<file path="src/rtl/brute_gen.sv">
// brute_gen: enumerates every string over [CHAR_MIN..CHAR_MAX], shortest first,
// and offers each one as a right-aligned 128-bit word over valid/ready.
module brute_gen #(
  parameter int         MAX_LEN  = 4,
  parameter logic [7:0] CHAR_MIN = 8'h61,
  parameter logic [7:0] CHAR_MAX = 8'h7A
) (
  input  logic         clk,
  input  logic         reset,
  input  logic         start,
  input  logic         stop,
  input  logic [31:0]  max_attempts,
  output logic [127:0] candidate,
  output logic         cand_valid,
  input  logic         cand_ready,
  output logic [31:0]  attempt_count,
  output logic         done,
  output logic         exhausted
);

  localparam int CW = 8 * MAX_LEN;

  typedef enum logic [1:0] {
    IDLE = 2'd0,
    RUN  = 2'd1,
    DONE = 2'd2
  } state_t;

  state_t          state_q, state_d;
  logic [4:0]      len_q, len_d;
  logic [CW-1:0]   chars_q, chars_d;
  logic [31:0]     limit_q, limit_d;
  logic [31:0]     cnt_q, cnt_d;
  logic            valid_q, valid_d;
  logic            done_q, done_d;
  logic            exh_q, exh_d;

  logic            hs;
  logic            limit_hit;
  logic            carry;
  logic            ks_end;
  logic [CW-1:0]   adv;
  logic [4:0]      adv_len;
  logic [31:0]     cnt_inc;

  // Odometer step; bytes at or above len stay zero so chars_q is the word.
  always_comb begin
    adv     = chars_q;
    adv_len = len_q;
    carry   = 1'b1;
    ks_end  = 1'b0;
    for (int i = 0; i < MAX_LEN; i++) begin
      if (carry && (5'(i) < len_q)) begin
        if (chars_q[8*i +: 8] == CHAR_MAX) begin
          adv[8*i +: 8] = CHAR_MIN;
        end else begin
          adv[8*i +: 8] = chars_q[8*i +: 8] + 8'd1;
          carry         = 1'b0;
        end
      end
    end
    if (carry) begin
      if (len_q < 5'(MAX_LEN)) begin
        adv_len = len_q + 5'd1;
        adv     = '0;
        for (int i = 0; i < MAX_LEN; i++) begin
          if (5'(i) < adv_len) adv[8*i +: 8] = CHAR_MIN;
        end
      end else begin
        ks_end = 1'b1;
      end
    end
  end

  always_comb begin
    hs        = (state_q == RUN) && cand_ready;
    cnt_inc   = (&cnt_q) ? cnt_q : cnt_q + 32'd1;
    limit_hit = (limit_q != 32'd0) &&
                (({1'b0, cnt_q} + 33'd1) == {1'b0, limit_q});
    state_d   = state_q;
    len_d     = len_q;
    chars_d   = chars_q;
    limit_d   = limit_q;
    cnt_d     = cnt_q;
    done_d    = done_q;
    exh_d     = exh_q;
    unique case (state_q)
      IDLE, DONE: begin
        if (start) begin
          state_d = RUN;
          len_d   = 5'd1;
          chars_d = CW'(CHAR_MIN);
          cnt_d   = '0;
          limit_d = max_attempts;
          done_d  = 1'b0;
          exh_d   = 1'b0;
        end
      end
      RUN: begin
        if (hs) cnt_d = cnt_inc;
        if (stop) begin
          state_d = IDLE;
        end else if (hs) begin
          if (limit_hit) begin
            state_d = DONE;
            done_d  = 1'b1;
            exh_d   = 1'b0;
          end else if (ks_end) begin
            state_d = DONE;
            done_d  = 1'b1;
            exh_d   = 1'b1;
          end else begin
            chars_d = adv;
            len_d   = adv_len;
          end
        end
      end
      default: state_d = IDLE;
    endcase
    valid_d = (state_d == RUN);
  end

  always_ff @(posedge clk or posedge reset) begin
    if (reset) begin
      state_q <= IDLE;
      len_q   <= '0;
      chars_q <= '0;
      limit_q <= '0;
      cnt_q   <= '0;
      valid_q <= 1'b0;
      done_q  <= 1'b0;
      exh_q   <= 1'b0;
    end else begin
      state_q <= state_d;
      len_q   <= len_d;
      chars_q <= chars_d;
      limit_q <= limit_d;
      cnt_q   <= cnt_d;
      valid_q <= valid_d;
      done_q  <= done_d;
      exh_q   <= exh_d;
    end
  end

  assign candidate     = 128'(chars_q);
  assign cand_valid    = valid_q;
  assign attempt_count = cnt_q;
  assign done          = done_q;
  assign exhausted     = exh_q;

endmodule

</file>
<file path="config.mk">
export PLATFORM = ihp-sg13g2
export DESIGN_NAME = brute_gen
export DESIGN_NICKNAME = d
export VERILOG_FILES = /design/src/rtl/brute_gen.sv
export SDC_FILE = /design/constraint.sdc
export NUM_CORES = 1
export LEC_CHECK = 0
export ABC_CLOCK_PERIOD_IN_PS = 7580
export BUFFER_PORTS_ARGS = -buffer_cell sg13g2_buf_2
export CAP_MARGIN = 20
export CORE_AREA = 30 30 178 181
export DETAILED_ROUTE_END_ITERATION = 10
export DIE_AREA = 0 0 208 211
export MAX_ROUTING_LAYER = Metal4
export PLACE_DENSITY_LB_ADDON = 0.1
export SLEW_MARGIN = 0
export SYNTH_ARGS = -nofsm -noshare
export SYNTH_HDL_FRONTEND = slang
export SYNTH_SLANG_ARGS = --single-unit
</file>
<file path="constraint.sdc">
create_clock -name clk -period 7.58 [get_ports clk]
set_input_delay 1.895 -clock clk [delete_from_list [all_inputs] [get_ports clk]]
set_output_delay 1.895 -clock clk [all_outputs]
set_load 0.1 [all_outputs]
</file>
# Word level (Yosys, flattened, before mapping)
# Cells that the tools add are included.
# Widths: inputs -> output; s select.
dict set report op_classes {
  n_addsub 7
  n_lt_le_gt_ge 9
  eq_ne 17
  n_mux 58
  reduce_logical 15
}
# cell count
set ops {}
lappend ops {{$mux 32} 10}
lappend ops {{$pmux 32 s2} 2}
lappend ops {{$mux 8} 8}
lappend ops {{$mux 5} 7}
lappend ops {{$add 32x1->33 const B} 1}
lappend ops {{$eq 33x32->1} 1}
lappend ops {{$add 32x1->32 const B} 1}
lappend ops {{$add 8x1->8 const B} 4}
lappend ops {{$eq 8x7->1 const B} 4}
lappend ops {{$reduce_and 32->1} 1}
lappend ops {{$reduce_bool 32->1} 1}
lappend ops {{$mux 7} 4}
lappend ops {{$lt 1x5->1 const A} 4}
lappend ops {{$lt 2x5->1 const A} 4}
lappend ops {{$mux 1} 18}
lappend ops {{$ne 2x2->1 const B} 8}
lappend ops {{$mux 2} 5}
lappend ops {{$pmux 5 s2} 1}
lappend ops {{$reduce_and 8->1} 1}
lappend ops {{$reduce_and 6->1} 1}
lappend ops {{$add 5x1->5 const B} 1}
lappend ops {{$logic_and 1x1->1} 5}
lappend ops {{$lt 5x3->1 const B} 1}
lappend ops {{$reduce_and 5->1} 1}
lappend ops {{other kinds (10)} 12}
dict set report totals {
  regBits 106
  in_bits 37
  out_inout_bits 163
}

# Longest topological paths before layout
# Gate-level depths: netlist of the first run.
dict set report logic_depth {
  word_depth 16
  ltp_mapped 14
}

# Worst setup path before layout of the first run
# No wires, ideal clock.
dict set report synth_timing {
  kind {in2reg}
  from {in start}
  to {reg chars_q[7]}
  setup_ns 0.119
  arrival_ns 3.047
  required_time_ns 7.461
  path_slack_ns 4.413
  cell_stages 9
  path_buffers 2
  cell_sequence {nor2b_1 > buf_1 > a21oi_1 > a21oi_1 > nor2b_1 > buf_1 > nand2_1 > nor4_1 > mux2_1}
}
dict set report synth_between {
  elab_chain_cells 2
}
# item line_no
set synth_lines {}
lappend synth_lines {{start, declared} 10} ;# input logic start,
lappend synth_lines {{$ne 2x2->1 (no line)} n/a}
lappend synth_lines {{$reduce_and 6->1 (no line)} n/a}
lappend synth_lines {{end signal, assigned} 136} ;# chars_q <= chars_d;
lappend synth_lines {{end, declared} 31} ;# logic [CW-1:0] chars_q, chars_d;
# Every way passes these cells.
# A chain may end at the register's enable or synchronous reset.

# Worst setup path in the final report of the first run
dict set report layout_timing {
  from {in start}
  to {reg chars_q[27]}
}
# The elaborated chain is that of the path after synthesis.

==> flow_summary.ini, run 1 <==
[critical_path]
crit_slowest_cell = nor2b_1
cp_data_required_time_ns = 7.74
startpoint_type = input port
critical_path.max_stage_delay_ns = 0.40
critPathArrivalTime_ns = 3.55
criticalPathCategory = in2reg
path_max_fanout = 8
worst_path_dominant_cell_family = simple AND/OR/NAND/NOR gates
end_kind = register
reg2reg_slack_ns = 4.54
path_buf_inv = 2
crit_chain = buf_2 -> nor2b_1 -> a21oi_1 -> a21oi_1 -> nor2b_1 -> nand2_1 -> nand2b_1 -> buf_1 -> o21ai_1

[routing]
wirelength_metal2_um = 14200
first_iter_violations = 507
wire_per_inst_um = 30.1
drc_errors = 0
num_vias = 6469
wl_metal4_um = 1010
wl_um = 30700
routed_via_density = 6.34
dr.pass1.iters = 4
dr_wl_metal3_um = 15500
antenna_left = 0

[clocking]
cts_buffers = 17
cts-root-buf = buf_8
hold_buffers = 0
cts_setup_buffers = 0
htree_num_levels = 4
ctsResizeCount = 0
clockBufferDepth = 2
clock_sinks = 105
clk_latency_ns = 0.30
clk_pin_slew_ns = 0.03
cts_tree = done

[power_and_ir_drop]
total_leakage_power_nw = 546
peakVddDrop_mv = 1.82
design_power_total_mw = 1.76
power_density_mw_per_mm2 = 123

[grt]
grt-ovfl-total = 0
grt_pass1_vias = 6476
grt_max_degree = 17
grt_usage = 0.126
antenna_found_initial = 0
grt_pass1_wl_um = 46000

[floorplanning]
die_height_um = 211
pin_count = 200
initial_core_util = 0.584
fp.dieW_um = 208
rows = 39
nWellTaps = 0
die_area_sq_mm = 0.0439
core_area_sq_mm = 0.0217

[synth]
synth_warnings = 1
yosysSeqAreaShare = 0.405
syn-cell-area_sq_mm = 0.0127
synth.distinct_cells = 32
synth_area_leaders = dfrbpq_1 (41%), o21ai_1 (8.4%), buf_1 (8.0%)
synthDominantCellAreaShare = 0.405
syn_inst = 897
avgSynthCellArea_sq_um = 14.1
synth_area_leader_cell = dfrbpq_1
ys_ff_latch = 105

[layout]
num-fill-cells = 1088
nets = 1052
area_growth_pct = 12.3
n_antenna_cell = 0
multi_input_area_sq_mm = 0.00611
seq_area_sq_mm = 0.00514
final_layout_size_suffix_gt1_frac = 0.121

[sta]
timing.fmax_ghz = 0.296
setup_viol = 0
grt_setup_unrepaired = false
period_share = 0.446
period_minus_slack_ns = 3.38
finalHoldViolCount = 0
worst_slew_pin_slew_ns = 0.504
drv_fanout = 1
slew_violations = 0
tns_ns = 0
relSlewSlack = 0.799
skew_ns = 0.00685

[status]
status = complete, but fails checks
violations = fanout limit

[placement]
gp_congestion = 0.826
dpl.hpwl_um = 25300
port_buffers = 103

[min_path]
min_path_type = reg2reg

[job]
maxCapViolations = 0
-- synthesized netlist by cell type --
cell type / count
nor2_1: 49
dfrbpq_1: 105
buf_4: 6
or2_1: 11
nand2_1: 66
nor4_2: 1
a22oi_1: 6
xor2_1: 9
nand3b_1: 11
nand3_1: 37
o21ai_1: 118
nor3_1: 36
a221oi_1: 6
buf_1: 140
nor4_1: 19
nor3_2: 2
tielo: 1
inv_1: 29
nand2b_1: 31
mux2_1: 29
a21oi_1: 37
a21o_1: 20
buf_2: 6
xnor2_1: 19
buf_8: 5
or4_1: 9
and3_1: 7
and4_1: 13
nand4_1: 19
and2_1: 28
nor2b_1: 18
or3_1: 4
-- report_power, final --
group	total, mW	internal, mW	switching [mW]
combinational	0.417	0.105	0.311
sequential	0.863	0.825	0.0380
clock	0.480	0.319	0.161
total	1.76	1.25	0.510
-- cells in the final DEF, fill, tap and decap left out, drive strengths merged --
master / n
nand2: 66
a21o: 20
a21oi: 37
buf: 178
nand3: 37
nor2b: 18
a22oi: 6
xor2: 9
nand2b: 31
and4: 13
nor4: 20
or2: 11
nand3b: 11
mux2: 29
and3: 7
a221oi: 6
tielo: 96
xnor2: 19
nor2: 49
nor3: 38
o21ai: 118
and2: 28
or3: 4
inv: 36
dfrbpq: 105
nand4: 19
or4: 9
-- layer usage --
layer / GRT usage / vias to the layer above / part of all wire
Metal5: - / - / 0
Metal4: 0.000987 / 0 / 0.033
Metal3: 0.164 / 238 / 0.51
Metal2: 0.204 / 2997 / 0.46
Metal1: - / 3234 / -
-- registers in the layout, summed over array words and instances, names as in the netlist --
| register | count |
|---|---|
| chars_q | 32 |
| len_q | 5 |
| exhausted | 1 |
| state_q | 2 |
| attempt_count | 32 |
| limit_q | 32 |
| done | 1 |
-- cell type report --
class / count / share of cell area
clock buffers: 17 / 0.0526
tie cells: 96 / 0.0489
repair buffers: 161 / 0.0951
multi-input cells: 605 / 0.429
clock inverters: 7 / 0.00267
inverters: 29 / 0.0111
flip-flops and latches: 105 / 0.361
-- cells by family (layout without fill, tap and decap cells) --
family,count (synthesis),in the layout,synth area share
simple gates,361,361,0.265
compound gates,187,187,0.143
buf+inv,186,214,0.113
flops,105,105,0.405
mux,29,29,0.0415
xor+xnor,28,28,0.0320
other cells,1,96,0.000572
-- final timing paths --
path                                              start                            end  cells past startpoint
min reg2reg                        len_q[4]$_DFFE_PP0P_           len_q[4]$_DFFE_PP0P_                      1
min in group asynchronous                         reset        chars_q[28]$_DFFE_PP0P_                      2
min                                len_q[4]$_DFFE_PP0P_           len_q[4]$_DFFE_PP0P_                      1
max reg2reg                attempt_count[3]$_DFFE_PP0P_        chars_q[27]$_DFFE_PP0P_                     10
max                                               start        chars_q[27]$_DFFE_PP0P_                      9
max in group asynchronous                         reset  attempt_count[14]$_DFFE_PP0P_                      8
-- metrics by stage --
stage	hold WS, ns	setup WS (ns)	std cells	instance area (sq um)	utilization
floorplan	0.253	3.67	992	13400	-
global placement	0.263	4.04	996	13500	0.620
detailed placement	0.265	3.96	996	13500	0.620
CTS	0.274	4.26	1020	14200	0.656
global route	0.280	4.01	1020	14200	0.656
finish	0.273	4.20	1020	14200	0.656
(Power assumes the default switching activity.)
==> run 2, diff against run 1 <==
ABC_AREA = 1   (was unset)
ABC_CLOCK_PERIOD_IN_PS = 3000   (was 7580)
CORE_AREA = 30 30 189 192   (was 30 30 178 181)
DIE_AREA = 0 0 219 222   (was 0 0 208 211)
clock period = 3 ns   (was 7.58 ns; I/O delays follow)
==> run 2 against run 1 <==
  * The run still ends with fanout limit unresolved
  * Total power rose to 2.7 times the previous value
  * Clock skew rose by 0.0010 ns
  * Final cell count rose by 8.3%
  * Global-route usage fell by 2.2 points
  * Synthesized cell count rose by 1.0%
==> flow_summary.ini, run 2 <==
[layout]
seq_area_sq_mm = 0.00515
design_area_sq_mm = 0.0145
nets = 1137
layout_common_cells = nand2_1 (166), buf_2 (116), dfrbpq_1 (103)
area_growth_pct = 19.5
num-fill-cells = 1466
multi_input_area_sq_mm = 0.00553
final_common_cell = nand2_1
final_layout_size_suffix_gt1_frac = 0.200
n_antenna_cell = 0
finalNonFillerCells = 1105

[routing]
wirelength_metal2_um = 13900
wl_um = 28000
num_vias = 5999
dr.pass1.iters = 4
routed_via_density = 5.43
maxUsedRoutingLayer = Metal4
wire_per_inst_um = 25.4
first_iter_violations = 340
antenna_left = 0
wl_metal4_um = 879
dr_wl_metal3_um = 13300
drc_errors = 0

[clocking]
hold_buffers = 0
cts_buffers = 17
cts-root-buf = buf_8
cts_tree = done
htree_num_levels = 4
clk_pin_slew_ns = 0.03
clockBufferDepth = 2
clk_latency_ns = 0.30
clock_sinks = 105

[synth]
yosysSeqAreaShare = 0.425
ys.flop_type = dfrbpq_1
synth.distinct_cells = 28
avgSynthCellArea_sq_um = 13.4
synthDominantCellAreaShare = 0.425
synth_area_leader_cell = dfrbpq_1
yosysMostFrequentCell = nand2_1
synth_warnings = 1
synth_common_cells = nand2_1 (180), buf_1 (117), dfrbpq_1 (105), inv_1 (89), nand3_1 (87)
ys_ff_latch = 105
syn_inst = 906
syn-cell-area_sq_mm = 0.0121
synth_area_leaders = dfrbpq_1 (42%), nand2_1 (11%), buf_1 (7.0%)

[floorplanning]
core_area_sq_mm = 0.0251
fp.dieW_um = 219
rows = 42
nWellTaps = 0
die_area_sq_mm = 0.0486
initial_core_util = 0.482
pin_count = 200
die_height_um = 222

[job]
maxCapViolations = 0

[power_and_ir_drop]
peakVddDrop_mv = 8.29
power_density_mw_per_mm2 = 333
total_leakage_power_nw = 728

[sta]
slew_violations = 0
timing.fmax_ghz = 0.343
finalHoldViolCount = 0
drv_fanout = 1
grt_setup_unrepaired = true
period_minus_slack_ns = 2.91
skew_ns = 0.00785
relSlewSlack = 0.858
setup_viol = 0
layout_setup_ws_ns = 0.0856
period_share = 0.971
worst_slew_pin_slew_ns = 0.356

[grt]
grt_usage = 0.104
antenna_found_initial = 0
grt_pass1_wl_um = 41400
grt-ovfl-total = 0
grt_max_degree = 17
grt_pass1_vias = 6184

[critical_path]
path_max_fanout = 8
critPathArrivalTime_ns = 3.09
end_kind = register
criticalPathCategory = reg2reg
startpoint_type = register
cp_data_required_time_ns = 3.18

[placement]
dp.cells = 1053
gp_congestion = 0.777
placed_area_sq_mm = 0.0133
dpl.hpwl_um = 23000
port_buffers = 103
preCtsSetupSlack_ns = 0.0322

[min_path]
min_path_type = reg2reg

[status]
status = complete, but fails checks
violations = fanout limit
==> run 2: cell families after synthesis <==
group                  share of synthesized area
other                                   0.000599
multiplexers                              0.0299
AND/OR/NAND/NOR                            0.329
buffers and inverters                      0.126
XOR/XNOR                                  0.0407
flip-flops                                 0.425
AO/OA/AOI/OAI                             0.0494
==> run 2: final timing paths <==
kind	startpoint	to	slack (ns)	depth (start not counted)
max	attempt_count[0]$_DFFE_PP0P_	chars_q[20]$_DFFE_PP0P_	0.09	25
max in group asynchronous	reset	chars_q[17]$_DFFE_PP0P_	1.53	5
min reg2reg	len_q[4]$_DFFE_PP0P_	len_q[4]$_DFFE_PP0P_	0.27	1
min	len_q[4]$_DFFE_PP0P_	len_q[4]$_DFFE_PP0P_	0.27	1
min in group asynchronous	reset	limit_q[0]$_DFFE_PP0P_	0.80	2
max reg2reg	attempt_count[0]$_DFFE_PP0P_	chars_q[20]$_DFFE_PP0P_	0.09	25
==> run 2: metal layers <==
metal | up-vias | global-route usage
Metal5 | - | -
Metal4 | 0 | 0.00200
Metal3 | 110 | 0.128
Metal2 | 2680 | 0.173
Metal1 | 3209 | -
==> run 2: what timing repair did <==
action / 4_1_cts / 5_1_grt
resized for setup: 0 / 45
setup buffers: 0 / 28
endpoints found under the setup margin: 0 / 38
==> run 2: worst max-delay path: stages, from the launching register on <==
cell and delay, ns:
dfrbpq_2 0.19, nand2_2 0.06, nor3_2 0.11, nand4_1 0.16
nor3_2 0.17, nand4_1 0.15, buf_1 0.11, nor3_2 0.12
nand3_1 0.13, buf_2 0.13, nor3_2 0.10, nand3_1 0.19
nand2_1 0.09, nand2_1 0.08, xnor2_1 0.08, nand3_1 0.10
nor2b_1 0.07, nand3_1 0.11, nor2b_2 0.08, nand2_2 0.08
nand2_2 0.05, nand2_2 0.07, nand2_2 0.13, buf_8 0.14
nand2_2 0.05, nand2_2 0.03
==> run 2: power by group <==
part           switching, mW  internal (mW)  total (mW)
clock                  0.404          0.805        1.21
sequential             0.122           2.16        2.29
combinational          0.993          0.329        1.32
==> run 2: layout make-up <==
cell class                 instances  share of cell area
multi-input combinational        583               0.382
sequential                       105               0.355
timing repair buffer             208               0.127
tie                               96              0.0481
clock buffer                      17              0.0517
inverter                          89              0.0336
clock inverter                     7             0.00263
==> run 2: through the flow <==
step / util / power (mW) / TNS [ns] / hold slack [ns]
floorplan: - / 3.36 / -6.22 / 0.256
global placement: 0.529 / 3.59 / 0 / 0.267
detailed placement: 0.529 / 3.59 / 0 / 0.267
CTS: 0.560 / 4.82 / 0 / 0.276
global route: 0.576 / 5.02 / -3.82 / 0.282
finish: 0.576 / 4.82 / 0 / 0.272
==> run 3, diff against run 2 <==
CORE_AREA = 30 30 252 145   (was 30 30 189 192)
CTS_BUF_LIST = sg13g2_buf_8   (was unset)
DIE_AREA = 0 0 282 175   (was 0 0 219 222)
HOLD_SLACK_MARGIN = 0.02   (was unset)
==> run 3 against run 2 <==
  * The flow still finishes with violations (fanout limit)
  * Highest routed layer unchanged
  * Clock power fell by 35%
  * Cell area fell by 0.98%
  * Non-clock buffer count rose by 1
==> flow_summary.ini, run 3 (synthesized netlist as in run 2, its figures left out) <==
[layout]
num-fill-cells = 1451
seq_area_sq_mm = 0.00515
nets = 1138
finalNonFillerCells = 1106
utilization = 0.570
design_area_sq_mm = 0.0143
multi_input_area_sq_mm = 0.00557
layout_common_cells = nand2_1 (158), buf_2 (119), dfrbpq_1 (103)
final_layout_size_suffix_gt1_frac = 0.216
n_antenna_cell = 0
area_growth_pct = 18.4
final_common_cell = nand2_1

[routing]
wl_metal4_um = 273
wire_per_inst_um = 26.1
first_iter_violations = 255
dr.pass1.iters = 5
num_vias = 5927
routed_via_density = 5.36
wirelength_metal2_um = 14000
dr_wl_metal3_um = 14600
antenna_left = 0
wl_um = 28900
drc_errors = 0

[placement]
gp_congestion = 0.729
dp.cells = 1060
dpl.hpwl_um = 24000
preCtsSetupSlack_ns = -0.0763
port_buffers = 103
placed_area_sq_mm = 0.0134

[grt]
grt_pass1_wl_um = 42800
antenna_found_initial = 0
grt-ovfl-total = 0
grt_usage = 0.104
grt_pass1_vias = 6365
grt_max_degree = 17

[min_path]
min_path_type = reg2reg
hold_depth = 1
worstHoldEndpoint = len_q[4]$_DFFE_PP0P_
holdCritStartpoint = len_q[4]$_DFFE_PP0P_

[sta]
skew_ns = 0.00753
layout_setup_ws_ns = 0.0853
slew_violations = 0
relSlewSlack = 0.861
worst_slew_pin_slew_ns = 0.349
drv_fanout = 1
fin_hold_ws_ns = 0.276
tns_ns = 0
setup_viol = 0
grt_setup_unrepaired = true
period_minus_slack_ns = 2.91
finalHoldViolCount = 0
period_share = 0.972
timing.fmax_ghz = 0.343

[floorplanning]
rows = 30
die_area_sq_mm = 0.0494
nWellTaps = 0
core_area_sq_mm = 0.0251
pin_count = 200
die_height_um = 175
fp.dieW_um = 282
initial_core_util = 0.482

[power_and_ir_drop]
swShare = 0.337
clkPwrFrac = 0.177
p_switching_mw = 1.49
design_power_total_mw = 4.43
total_leakage_power_nw = 737
p_comb_frac = 0.307
p_int_mw = 2.94
seq_power_share = 0.516
power_density_mw_per_mm2 = 309
peakVddDrop_mv = 5.82

[critical_path]
critPathArrivalTime_ns = 3.03
worst_path_dominant_cell_family = simple AND/OR/NAND/NOR gates
r2r_end = len_q[0]$_DFFE_PP0P_
reg2reg_slack_ns = 0.09
end_kind = register
path_buf_inv = 5
path_max_fanout = 3
r2r_cells = 26
criticalPathCategory = reg2reg
crit_top_cell = nand3_1
critical_path.max_stage_delay_ns = 0.19
cp_num_cells = 26
crit_slowest_cell = dfrbpq_2
cp_data_required_time_ns = 3.12
r2r_start = attempt_count[0]$_DFFE_PP0P_
startpoint_type = register

[clocking]
clock_sinks = 105
clockBufferDepth = 2
cts_tree = done
htree_num_levels = 4
clk_pin_slew_ns = 0.03
cts_buffers = 17
hold_buffers = 0
clk_latency_ns = 0.24
cts-root-buf = buf_8

[status]
status = complete, but fails checks
violations = fanout limit

[job]
maxCapViolations = 0
[run 3: layer usage]
| metal | vias up | part of all wire | global-route usage |
|---|---|---|---|
| Metal1 | 3210 | - | - |
| Metal2 | 2661 | 0.49 | 0.161 |
| Metal3 | 56 | 0.50 | 0.141 |
| Metal4 | 0 | 0.0095 | 0 |
| Metal5 | - | 0 | - |
[run 3: worst max path at each step]
stage                                       from                       to  slack, ns
global route        attempt_count[1]$_DFFE_PP0P_     len_q[1]$_DFFE_PP0P_      -0.14
global placement    attempt_count[3]$_DFFE_PP0P_   chars_q[1]$_DFFE_PP0P_     -0.007
detailed placement  attempt_count[2]$_DFFE_PP0P_  chars_q[22]$_DFFE_PP0P_      -0.08
CTS                 attempt_count[2]$_DFFE_PP0P_  chars_q[21]$_DFFE_PP0P_       0.01
finish              attempt_count[0]$_DFFE_PP0P_     len_q[0]$_DFFE_PP0P_       0.09
floorplan           attempt_count[0]$_DFFE_PP0P_  chars_q[29]$_DFFE_PP0P_      -0.19
[run 3: power groups by stage]
stage | logic, mW | registers (mW) | clock network, mW
after global routing | 1.47 | 2.30 | 0.839
final | 1.36 | 2.28 | 0.783
after floorplan | 0.764 | 2.60 | 0
after global placement | 1.30 | 2.30 | 0
after detailed placement | 1.31 | 2.30 | 0
after CTS | 1.31 | 2.28 | 0.795
[run 3: timing repair]
action	CTS	global route
pin swaps	1	10
setup buffers	3	19
resized for setup	0	52
endpoints found under the setup margin	36	57
[run 3: layout make-up]
| cell class | count | area share |
|---|---|---|
| multi-input cells | 583 | 0.388 |
| flip-flops and latches | 105 | 0.359 |
| repair buffers | 209 | 0.139 |
| clock buffers | 17 | 0.0280 |
| inverters | 89 | 0.0340 |
| clock inverters | 7 | 0.00266 |
| tie cells | 96 | 0.0486 |
